<file path="src/rtl/muldiv_pkg.sv">
// rtl/muldiv_pkg.sv - shared op codes, FSM states and defaults for the RV32M sequencer
package muldiv_pkg;

  localparam logic [2:0] OP_MUL    = 3'b000;
  localparam logic [2:0] OP_MULH   = 3'b001;
  localparam logic [2:0] OP_MULHSU = 3'b010;
  localparam logic [2:0] OP_MULHU  = 3'b011;
  localparam logic [2:0] OP_DIV    = 3'b100;
  localparam logic [2:0] OP_DIVU   = 3'b101;
  localparam logic [2:0] OP_REM    = 3'b110;
  localparam logic [2:0] OP_REMU   = 3'b111;

  localparam int MAX_CYCLES_DEFAULT = 40;

  typedef enum logic [1:0] {
    IDLE = 2'd0,
    BUSY = 2'd1,
    DONE = 2'd2
  } state_t;

  function automatic logic op_is_div(input logic [2:0] op);
    return op[2];
  endfunction

endpackage

</file>
<file path="src/rtl/muldiv_fastpath.sv">
// rtl/muldiv_fastpath.sv - trivial-case detect (divide by zero, multiply by zero) with its result
module muldiv_fastpath
  import muldiv_pkg::*;
#(
  parameter int XLEN = 32
) (
  input  logic [2:0]      i_op,
  input  logic [XLEN-1:0] i_a,
  input  logic [XLEN-1:0] i_b,
  output logic            o_hit,
  output logic [XLEN-1:0] o_result
);

  always_comb begin
    o_hit    = 1'b0;
    o_result = '0;
    if (op_is_div(i_op)) begin
      if (i_b == '0) begin
        o_hit    = 1'b1;
        o_result = (i_op == OP_DIV || i_op == OP_DIVU) ? '1 : i_a;
      end
    end else if (i_a == '0 || i_b == '0) begin
      o_hit = 1'b1;
    end
  end

endmodule

</file>
<file path="src/rtl/muldiv_ctrl.sv">
// rtl/muldiv_ctrl.sv - E-stage sequencer for the iterative mul/div unit
// Optional trivial-case bypass is enabled by defining MULDIV_FASTPATH_EN.
module muldiv_ctrl
  import muldiv_pkg::*;
#(
  parameter int XLEN       = 32,
  parameter int MAX_CYCLES = MAX_CYCLES_DEFAULT
) (
  input  logic            clk,
  input  logic            rst,
  input  logic            mdE,
  input  logic [2:0]      md_opE,
  input  logic [XLEN-1:0] srcAE,
  input  logic [XLEN-1:0] srcBE,
  input  logic            unit_done,
  input  logic [XLEN-1:0] unit_result,
  output logic            unit_start,
  output logic [2:0]      unit_op,
  output logic [XLEN-1:0] unit_a,
  output logic [XLEN-1:0] unit_b,
  output logic            stall_md,
  output logic            bubbleM,
  output logic            md_validE,
  output logic [XLEN-1:0] md_resultE,
  output logic            md_timeout
);

  localparam int CW = $clog2(MAX_CYCLES) + 1;
  localparam logic [CW-1:0] LAST_CNT = CW'(MAX_CYCLES - 1);

  state_t          r_state;
  state_t          w_next;
  logic [CW-1:0]   r_cnt;
  logic [2:0]      r_op;
  logic [XLEN-1:0] r_a;
  logic [XLEN-1:0] r_b;
  logic [XLEN-1:0] r_result;
  logic            w_fast_hit;
  logic [XLEN-1:0] w_fast_result;
  logic            w_cnt_last;

`ifdef MULDIV_FASTPATH_EN
  muldiv_fastpath #(.XLEN(XLEN)) u_fastpath (
    .i_op     (md_opE),
    .i_a      (srcAE),
    .i_b      (srcBE),
    .o_hit    (w_fast_hit),
    .o_result (w_fast_result)
  );
`else
  assign w_fast_hit    = 1'b0;
  assign w_fast_result = '0;
`endif

  assign w_cnt_last = (r_cnt == LAST_CNT);

  always_ff @(posedge clk) begin
    if (rst) r_state <= IDLE;
    else     r_state <= w_next;
  end

  always_comb begin
    w_next = r_state;
    case (r_state)
      IDLE: if (mdE) w_next = w_fast_hit ? DONE : BUSY;
      BUSY: if (unit_done || w_cnt_last) w_next = DONE;
      // The mdE seen in DONE is still the finishing instruction.
      DONE: w_next = IDLE;
      default: w_next = IDLE;
    endcase
  end

  always_ff @(posedge clk) begin
    if (rst) begin
      r_cnt    <= '0;
      r_op     <= '0;
      r_a      <= '0;
      r_b      <= '0;
      r_result <= '0;
    end else begin
      case (r_state)
        IDLE: begin
          if (mdE) begin
            r_op  <= md_opE;
            r_a   <= srcAE;
            r_b   <= srcBE;
            r_cnt <= '0;
            if (w_fast_hit) r_result <= w_fast_result;
          end
        end
        BUSY: begin
          r_cnt <= r_cnt + CW'(1);
          if (unit_done)       r_result <= unit_result;
          else if (w_cnt_last) r_result <= '1;
        end
        default: ;
      endcase
    end
  end

  always_comb begin
    unit_start = 1'b0;
    stall_md   = 1'b0;
    md_validE  = 1'b0;
    md_resultE = '0;
    md_timeout = 1'b0;
    if (!rst) begin
      case (r_state)
        IDLE: begin
          stall_md   = mdE;
          unit_start = mdE && !w_fast_hit;
        end
        BUSY: begin
          stall_md   = 1'b1;
          md_timeout = !unit_done && w_cnt_last;
        end
        DONE: begin
          md_validE  = 1'b1;
          md_resultE = r_result;
        end
        default: ;
      endcase
    end
  end

  assign bubbleM = stall_md;
  assign unit_op = rst ? 3'b000 : r_op;
  assign unit_a  = rst ? '0 : r_a;
  assign unit_b  = rst ? '0 : r_b;

endmodule
</file>
<file path="config.mk">
export PLATFORM = ihp-sg13g2
export DESIGN_NAME = muldiv_ctrl
export DESIGN_NICKNAME = d
export VERILOG_FILES = /design/src/rtl/muldiv_pkg.sv /design/src/rtl/muldiv_fastpath.sv /design/src/rtl/muldiv_ctrl.sv
export SDC_FILE = /design/constraint.sdc
export NUM_CORES = 1
export LEC_CHECK = 0
export CAP_MARGIN = 15
export CORE_MARGIN = 20
export CORE_UTILIZATION = 55
export CTS_CLUSTER_SIZE = 4
export DETAILED_ROUTE_END_ITERATION = 8
export DONT_BUFFER_PORTS = 1
export GPL_TIMING_DRIVEN = 0
export PLACE_DENSITY = 0.8
export RECOVER_POWER = 50
export SLEW_MARGIN = 15
export SYNTH_ARGS = -nofsm -noshare
export SYNTH_HDL_FRONTEND = slang
export SYNTH_HIERARCHICAL = 1
export SYNTH_SLANG_ARGS = --single-unit
export TNS_END_PERCENT = 1
</file>
<file path="constraint.sdc">
create_clock -name clk -period 1 [get_ports clk]
set_input_delay 0.1 -clock clk [delete_from_list [all_inputs] [get_ports clk]]
set_output_delay 0.1 -clock clk [all_outputs]
set_load 0.01 [all_outputs]
</file>
[Word-level counts from Yosys, hierarchy flattened]
Index checks and enable logic that the tools add are counted.
Cells by class
  reductions and logical operators: 10
  shift-type cells: 0
  $add $sub $neg: 1
  eq/ne operators: 5
  div/mod/pow operators: 0
  multiplexer cells: 20
  multipliers: 0
  bitwise gates (word level): 0
  $lt $le $gt $ge: 0
Operators with widths (number)
  two-way mux 32 bit: 6
  one-hot mux 7 bit (2 select lines): 1
  AND reduction 2 bit: 4
  adder 7 x 1 -> 7 bit, second input constant: 1
  equality test 7 x 6 -> 1 bit, second input constant: 1
  two-way mux 1 bit: 7
  two-way mux 7 bit: 1
  two-way mux 2 bit: 2
  inequality test 2 bit, second input constant: 2
  one-hot mux 2 bit (2 select lines): 1
  nonzero test 2 bit: 2
  two-way mux 3 bit: 1
  equality test 2 x 1 -> 1 bit, second input constant: 1
  equality test 2 bit, second input constant: 1
  zero test 2 bit: 1
  one-hot mux 1 bit (2 select lines): 1
  logical AND 1 bit: 1
  zero test 1 bit: 1
  logical OR 1 bit: 1
Word-level totals
  output and inout bits: 104
  memories kept: 0
  memory bits (read-only): 0
  flip-flop bits (word level): 108
  latch bits: 0
  input bits: 103
  logic and storage cells: 42
  bits in writable memories: 0

[Logic depth before layout (Yosys ltp)]
Gate-level depths: netlist (run 1).
  depth in word-level cells: 4
  gate-level depth with buffers: 8
  depth with buffers taken out: 4

[Least setup slack after synthesis (run 1)]
Ideal clock, no wire load.
  kind: reg2reg
  from: reg r_cnt[1]
  to: reg r_result[10]
  clock period less this slack: 1.099 ns
  library setup time: 0.139 ns
  cell stages (with the launch flop): 7
  arrival: 0.960 ns
  data required time: 0.861 ns
  buffers on the path: 2
  setup slack: -0.099 ns
  cell sequence: dfrbpq_1 -> nand3_1 -> nor4_2 -> o21ai_1 -> buf_4 -> buf_8 -> a221oi_1
On the way
  longest elaborated chain between the ends: 3
RTL lines
  start: declaration: RTL line muldiv_ctrl.sv:33  | logic [CW-1:0] r_cnt;
  start signal: assignment: RTL line muldiv_ctrl.sv:92  | r_cnt <= r_cnt + CW'(1);
  equality test 7 x 6 -> 1 bit: RTL line muldiv_ctrl.sv:55  | assign w_cnt_last = (r_cnt == LAST_CNT);
  nonzero test 2 bit (no source line)
  AND reduction 2 bit (no source line)
  end signal: assignment: RTL line muldiv_ctrl.sv:88  | if (w_fast_hit) r_result <= w_fast_result;
  end signal: assignment: RTL line muldiv_ctrl.sv:93  | if (unit_done) r_result <= unit_result;
  end: declaration: RTL line muldiv_ctrl.sv:37  | logic [XLEN-1:0] r_result;
Every way passes these cells.
A chain may end at the register's enable or synchronous reset.

[Worst setup path after layout (run 1)]
  from: reg r_state[1]
  to: out md_resultE[26]
On the way
  longest elaborated chain between the ends: 3
RTL lines
  start: declaration: RTL line muldiv_ctrl.sv:31  | state_t r_state;
  start signal: assignment: RTL line muldiv_ctrl.sv:59  | else r_state <= w_next;
  equality test 2 bit: RTL line muldiv_ctrl.sv:108  | case (r_state)
  two-way mux 32 bit: RTL line muldiv_ctrl.sv:108
  two-way mux 32 bit: RTL line muldiv_ctrl.sv:107  | if (!rst) begin
  end: declaration: RTL line muldiv_ctrl.sv:24  | output logic [XLEN-1:0] md_resultE,
Every way passes these cells.

==> load_flow_metrics.sql, run 1 <==
INSERT INTO impl_metrics (metric_group, metric, value, unit) VALUES
('yosys', 'yosys.area.top_type', 'sg13g2_dfrbpq_1', ''),
('yosys', 'netlist.area_leader.share', '0.5480', ''),
('yosys', 'synthTopCellsByCount', 'sg13g2_nand2_1, sg13g2_dfrbpq_1, sg13g2_nor2b_1', ''),
('sta', 'finalSetupViolations', '124', ''),
('floorplanning', 'die_area', '29750', 'µm²'),
('setup_path', 'timing.critical_path.arrival', '1.15', 'ns'),
('global_routing', 'grt.total_usage', '0.1158', ''),
('cts', 'cts_made_buffers', '17', ''),
('final_layout', 'antenna-diode-count', '0', ''),
('sta', 'drv_slew', '0', ''),
('cts', 'clockBufferDepth', '2', ''),
('drt', 'final_antenna_net_count', '0', ''),
('cts', 'clockRootBuffer', 'sg13g2_buf_4', ''),
('setup_path', 'crit_path_top_delay_cell', 'sg13g2_dfrbpq_2', ''),
('power_and_ir_drop', 'p_per_area', '727.9', 'nW/µm²'),
('placed_design', 'preCtsSetupSlack', '-0.4688', 'ns'),
('global_routing', 'grt_start_max_net_pins', '17', ''),
('drt', 'post_drt_wl_per_cell', '28.82', 'µm'),
('drt', 'drtPass1Iterations', '4', ''),
('placed_design', 'placed_area', '10770', 'µm²'),
('setup_path', 'timing.reg2reg.setup_slack', '-0.25', 'ns'),
('run_status', 'run_status', 'complete, but fails checks', ''),
('global_routing', 'grt_pass1_wl', '38220', 'µm'),
('setup_path', 'cp_common_cell', 'sg13g2_buf_2', ''),
('yosys', 'yosys_register_bits', '108', ''),
('setup_path', 'r2r_start', 'r_cnt[0]', ''),
('setup_path', 'worst_path_cell_trace', 'inv_2, nor3_2, buf_2, buf_2, and2_2', ''),
('yosys', 'seq_area_frac_synth', '0.5480', ''),
('setup_path', 'critical-path-max-stage-delay', '0.21', 'ns'),
('yosys', 'post_synth_inst_count', '612', ''),
('yosys', 'yosys_warnings', '3', ''),
('min_path', 'worstHoldStart', 'rst', ''),
('setup_path', 'cp_max_fo', '5', ''),
('setup_path', 'start_kind', 'flop', ''),
('floorplanning', 'chip_width', '172.5', 'µm'),
('drt', 'metal4_wl', '1231', 'µm'),
('cts', 'number_of_h_tree_levels', '4', ''),
('job', 'drv_cap', '0', ''),
('floorplanning', 'floorplan.core_area', '16960', 'µm²'),
('placed_design', 'placed_instance_count', '765', ''),
('setup_path', 'setup.worst_path.end_class', 'primary output', ''),
('drt', 'detail_route.wirelength.metal2', '14560', 'µm'),
('setup_path', 'reg2regPathDepth', '8', ''),
('cts', 'cts_sinks', '108', ''),
('drt', 'via_count', '5195', ''),
('yosys', 'syn_area', '9654', 'µm²'),
('floorplanning', 'row_count', '34', ''),
('sta', 'timing_hold_violations_final', '0', ''),
('floorplanning', 'tap-cell-count', '0', ''),
('run_status', 'failed_checks', 'fanout limit, setup timing', ''),
('placed_design', 'post-dp-hpwl', '18080', 'µm'),
('floorplanning', 'initial_utilization', '0.5691', ''),
('setup_path', 'worst_ep_required_time', '0.90', 'ns'),
('min_path', 'hold-path-endpoint', 'r_cnt[6]', ''),
('setup_path', 'r2r-end', 'r_result[21]', ''),
('sta', 'pins_over_their_fanout_limit', '1', ''),
('min_path', 'min_delay_path_depth', '3', ''),
('yosys', 'synth_top_cells_by_area', 'sg13g2_dfrbpq_1, sg13g2_nand2_1, sg13g2_nor2b_1', ''),
('drt', 'detailroute.wirelength.metal3', '10320', 'µm'),
('final_layout', 'final_design_area_no_fill', '13490', 'µm²'),
('placed_design', 'final_gp_congestion', '0.5831', ''),
('final_layout', 'ff_latch_area', '5300', 'µm²'),
('power_and_ir_drop', 'irDropWorstVdd', '11.55', 'mV'),
('yosys', 'post-synth-top-count-cell', 'sg13g2_nand2_1', ''),
('cts', 'cts.clk_slew.worst_paths', '0.04', 'ns'),
('sta', 'fin_ws', '-0.2494', 'ns'),
('sta', 'grt_setup_unrepaired', 'yes', ''),
('cts', 'clk-insertion-delay-late', '0.33', 'ns'),
('final_layout', 'area_used_by_multi_input_combinational_logic', '3794', 'µm²'),
('final_layout', 'finish.net_count', '996', ''),
('placed_design', 'place.port_buffers', '0', '');
-- sequential cells by signal, summed over array words and instances (netlist names) --
register  count
r_a          32
r_b          32
r_state       2
r_result     32
r_cnt         7
r_op          3
-- cells by family (layout without fill, tap and decap cells) --
kind of cell,after synthesis,in the layout,synth area share
other,1,108,0.0007517
and+or+nand+nor,300,300,0.2584
AOI/OAI and AO/OA,107,107,0.1192
buffers and inverters,93,280,0.06916
xor gates and xnor gates,3,3,0.004510
DFF,108,108,0.5480
-- metal layers --
layer / vias up / part of all wire / GRT usage
Metal2: 2466 / 0.56 / 0.3191
Metal5: - / 0 / 0
Metal1: 2537 / - / -
Metal3: 192 / 0.40 / 0.1589
Metal4: 0 / 0.047 / 0.004647
-- tightest hold or removal path, stage by stage --
cell and delay (ns):
sg13g2_buf_2 0.10, sg13g2_nor4_1 0.06, sg13g2_nand2b_1 0.07
-- power by group --
group / switching (W) / internal, W
logic: 0.000558 / 0.000604
registers: 0.0000835 / 0.00616
clock network: 0.00108 / 0.00134
total: 0.00172 / 0.00810
-- how the worst max path moves through the flow --
stage | from | to | slack [ns] | depth (start not counted)
floorplan | r_cnt[0] | r_result[10] | -0.06 | 6
global placement | r_state[0] | r_b[27] | -0.21 | 7
detailed placement | r_state[0] | r_b[25] | -0.47 | 10
CTS | r_cnt[2] | md_timeout | -0.31 | 4
global route | r_state[1] | md_resultE[26] | -0.33 | 5
finish | r_state[1] | md_resultE[26] | -0.25 | 5
-- area by class of cell --
cell class                      instances  area share
Sequential cell                       108      0.3928
Clock buffer                           28     0.03496
Tie cell                              108     0.05809
Multi-Input combinational cell        410      0.2812
Inverter                               39     0.01587
Clock inverter                          4    0.001614
Timing Repair Buffer                  159      0.1784
Buffer                                 50     0.03711
-- layout by cell type (no fill, tap or decap) --
master / netlist / routed
sg13g2_and3_1: 1 / 1
sg13g2_nor2_2: 0 / 3
sg13g2_dfrbpq_1: 108 / 103
sg13g2_nand2_1: 137 / 136
sg13g2_and2_2: 0 / 33
sg13g2_buf_8: 3 / 28
sg13g2_nand2b_2: 0 / 1
sg13g2_nand2b_1: 3 / 2
sg13g2_buf_2: 4 / 27
sg13g2_nand2_2: 0 / 1
sg13g2_and2_1: 35 / 2
sg13g2_nor4_1: 4 / 2
sg13g2_tiehi: 1 / 108
sg13g2_nand4_1: 1 / 1
sg13g2_dlygate4sd3_1: 0 / 99
sg13g2_nand3_1: 2 / 2
sg13g2_dfrbpq_2: 0 / 5
sg13g2_nor3_2: 1 / 1
sg13g2_nor3_1: 7 / 7
sg13g2_xnor2_1: 3 / 3
sg13g2_nor2_1: 7 / 4
sg13g2_buf_1: 46 / 69
sg13g2_buf_4: 1 / 9
sg13g2_nor4_2: 1 / 3
sg13g2_o21ai_1: 5 / 5
sg13g2_buf_16: 0 / 5
sg13g2_nor2b_1: 100 / 99
sg13g2_a221oi_1: 33 / 33
sg13g2_nor2b_2: 0 / 1
sg13g2_inv_2: 0 / 1
sg13g2_or2_2: 1 / 1
sg13g2_inv_1: 39 / 42
sg13g2_a21oi_1: 69 / 69
-- through the flow --
stage                     power [W]  TNS (ns)  hold slack, ns
after floorplan            0.006803    -1.798          0.2058
after global placement     0.006941    -18.91          0.2082
after detailed placement   0.007031    -41.70          0.2106
after CTS                  0.009778    -15.10         0.03786
after global routing        0.01011    -26.51         0.02958
final                      0.009822    -16.95         0.04543
-- repair_timing --
item                       4_1_cts  5_1_grt
setup endpoints to repair      195      194
hold endpoints to repair        99        0
gates resized for setup        114       17
setup buffers                   12        2
pin swaps                       22       13
hold buffers                    99        0
cloned                           0        0
Power figures use the tool's default switching activity.
==> run 2: changes to the inputs <==
--- a/config.mk
+++ b/config.mk
@@ -7,4 +7,5 @@
 export LEC_CHECK = 0
 export CAP_MARGIN = 15
+export CORE_ASPECT_RATIO = 1.1
 export CORE_MARGIN = 20
 export CORE_UTILIZATION = 55
==> constraint.sdc (replaced) <==
create_clock -name clk -period 1 [get_ports clk]
set_input_delay 0.05 -clock clk [delete_from_list [all_inputs] [get_ports clk]]
set_output_delay 0.05 -clock clk [all_outputs]
set_load 0.01 [all_outputs]
==> run 2 against run 1 <==
Compared with the run above:
- the flow still finishes with violations (fanout limit, setup timing)
- global-route usage shrank 0.066 points
- critical path depth grew 1
- combinational power grew 3%
==> load_flow_metrics.sql, run 2 (synthesis gave the netlist of run 1 again) <==
INSERT INTO impl_metrics (metric_group, metric, value, unit) VALUES
('final_layout', 'ff_latch_area', '5298', 'µm²'),
('drt', 'initialDrtViolationCount', '400', ''),
('placed_design', 'place.port_buffers', '0', ''),
('drt', 'routed_via_density', '5.665', ''),
('power_and_ir_drop', 'leakage', '334.2', 'nW'),
('sta', 'max_clk_rate', '732.9', 'MHz'),
('cts', 'cts.clk_slew.worst_paths', '0.04', 'ns'),
('sta', 'worstMarginPinSlew', '0.2457', 'ns'),
('run_status', 'failed_checks', 'fanout limit, setup timing', ''),
('cts', 'clockRootBuffer', 'sg13g2_buf_4', ''),
('setup_path', 'r2r_start', 'r_cnt[5]', ''),
('global_routing', 'grt_start_max_net_pins', '17', ''),
('floorplanning', 'row_count', '36', ''),
('placed_design', 'post-dp-hpwl', '17640', 'µm'),
('placed_design', 'placed_area', '10760', 'µm²'),
('drt', 'drc', '0', ''),
('final_layout', 'final_layout_fill_cell_count', '625', ''),
('floorplanning', 'die_y', '179.0', 'µm'),
('global_routing', 'grt_pass1_wl', '38210', 'µm'),
('final_layout', 'final_design_area_no_fill', '13670', 'µm²'),
('final_layout', 'reg_top3', 'r_a: 32 flops, r_b: 32 flops, r_result: 32 flops', ''),
('sta', 'finalSetupViolations', '75', ''),
('final_layout', 'layout-drive-gt1-share', '0.1413', ''),
('setup_path', 'timing.reg2reg.setup_slack', '-0.28', 'ns'),
('drt', 'drtPass1Iterations', '7', ''),
('setup_path', 'reg2regPathDepth', '11', ''),
('global_routing', 'grt_pass1_vias', '5196', ''),
('floorplanning', 'die_area', '29760', 'µm²'),
('floorplanning', 'io_pins', '207', ''),
('cts', 'cts_made_buffers', '17', ''),
('cts', 'clk-insertion-delay-late', '0.34', 'ns'),
('final_layout', 'layout.cells.most_common', 'sg13g2_nand2_1', ''),
('power_and_ir_drop', 'power', '0.009852', 'W'),
('final_layout', 'final_util', '0.7989', ''),
('cts', 'clockBufferDepth', '2', ''),
('setup_path', 'timing.critical_path.arrival', '1.31', 'ns'),
('final_layout', 'layout_common_cells', 'sg13g2_nand2_1, sg13g2_tiehi, sg13g2_dfrbpq_1', ''),
('min_path', 'hp-class', 'input port to flop', ''),
('setup_path', 'cp-endpoint', 'md_timeout', ''),
('final_layout', 'area_used_by_multi_input_combinational_logic', '3859', 'µm²'),
('cts', 'cts_sinks', '108', ''),
('drt', 'post_drt_wl_per_cell', '28.36', 'µm'),
('cts', 'number_of_h_tree_levels', '4', ''),
('run_status', 'run_status', 'complete, but fails checks', ''),
('sta', 'final.period_utilization', '1.364', ''),
('final_layout', 'antenna-diode-count', '0', ''),
('floorplanning', 'chip_width', '166.3', 'µm'),
('setup_path', 'r2r-end', 'r_state[1]', ''),
('setup_path', 'start_kind', 'flop', ''),
('global_routing', 'overflow', '0', ''),
('power_and_ir_drop', 'p_per_area', '720.6', 'nW/µm²'),
('sta', 'worst_skew', '0.005682', 'ns'),
('drt', 'drt_wl_total', '25890', 'µm'),
('setup_path', 'cp_max_fo', '5', ''),
('final_layout', 'areaGrowthSynthToFinish', '41.61', '%'),
('drt', 'final_antenna_net_count', '0', ''),
('sta', 'pins_over_their_fanout_limit', '1', ''),
('power_and_ir_drop', 'irDropWorstVdd', '16.21', 'mV'),
('sta', 'drv_slew', '0', ''),
('sta', 'finalCriticalPeriod', '1.364', 'ns'),
('floorplanning', 'initial_utilization', '0.5641', ''),
('floorplanning', 'tap-cell-count', '0', ''),
('floorplanning', 'floorplan.core_area', '17110', 'µm²'),
('global_routing', 'initial_antenna_violation_count', '0', ''),
('placed_design', 'final_gp_congestion', '0.6083', ''),
('sta', 'grt_setup_unrepaired', 'yes', ''),
('setup_path', 'critPathKind', 'flop to primary output', ''),
('final_layout', 'finish.net_count', '1003', ''),
('sta', 'slew_headroom', '0.9020', ''),
('job', 'drv_cap', '0', ''),
('setup_path', 'worst_ep_required_time', '0.95', 'ns'),
('sta', 'timing_hold_violations_final', '0', ''),
('sta', 'fin_ws', '-0.3644', 'ns'),
('setup_path', 'timing.critical_path.from', 'r_cnt[5]', ''),
('cts', 'tritoncts_clock_tree', 'done', ''),
('setup_path', 'setup.worst_path.end_class', 'primary output', ''),
('drt', 'via_count', '5172', ''),
('global_routing', 'grt.total_usage', '0.1152', '');
run 2: layout make-up:
type                       instances  share of cell area
clock inverter                     4            0.001593
buffer                            52             0.04074
multi-input combinational        410              0.2823
inverter                          39             0.01579
timing repair buffer             164              0.1802
sequential                       108              0.3875
tie                              108             0.05733
clock buffer                      28             0.03451
run 2: routing by layer:
layer / GRT usage / vias to the layer above / wire length, µm
Metal3: 0.1529 / 209 / 9791
Metal1: - / 2552 / -
Metal4: 0.004225 / 4 / 1387
Metal2: 0.3287 / 2407 / 14670
Metal5: 0 / - / 36
run 2: worst min path at each step:
stage	from	to	slack, ns	cells past startpoint
final	mdE	r_cnt[0]	0.01	3
after global placement	srcBE[10]	r_b[10]	0.16	2
after CTS	mdE	r_cnt[0]	0.008	3
after floorplan	srcAE[0]	r_a[0]	0.16	2
after global routing	mdE	r_a[4]	0.02	5
after detailed placement	srcBE[4]	r_b[4]	0.16	2
run 2: timing repair:
item	4_1_cts	5_1_grt
hold endpoints to repair	99	0
setup buffers	17	4
resized for setup	72	72
pin swaps	14	19
endpoints found under the setup margin	193	189
gates cloned	0	0
hold buffers	99	0
run 2: per-stage QoR:
| stage | setup slack, ns | instances | hold WS [ns] | TNS [ns] |
|---|---|---|---|---|
| finish | -0.3644 | 913 | 0.01478 | -15.24 |
| global route | -0.4575 | 913 | 0.02390 | -22.43 |
| CTS | -0.3436 | 909 | 0.007887 | -13.11 |
| detailed placement | -0.4514 | 763 | 0.1618 | -33.06 |
| global placement | -0.2088 | 719 | 0.1587 | -17.47 |
| floorplan | -0.05995 | 719 | 0.1558 | -1.798 |
run 2: where the power goes:
part	switching (W)	internal [W]
registers	0.0000847	0.00616
clock network	0.00107	0.00134
logic	0.000567	0.000632
total	0.00172	0.00813
run 2: worst max-delay path, cell delays in order (launching register included):
cell and delay [ns]:
sg13g2_dfrbpq_1 0.23, sg13g2_nand2b_1 0.09, sg13g2_nor4_2 0.18, sg13g2_buf_2 0.13, sg13g2_buf_2 0.08, sg13g2_inv_2 0.03
sg13g2_nor4_2 0.22
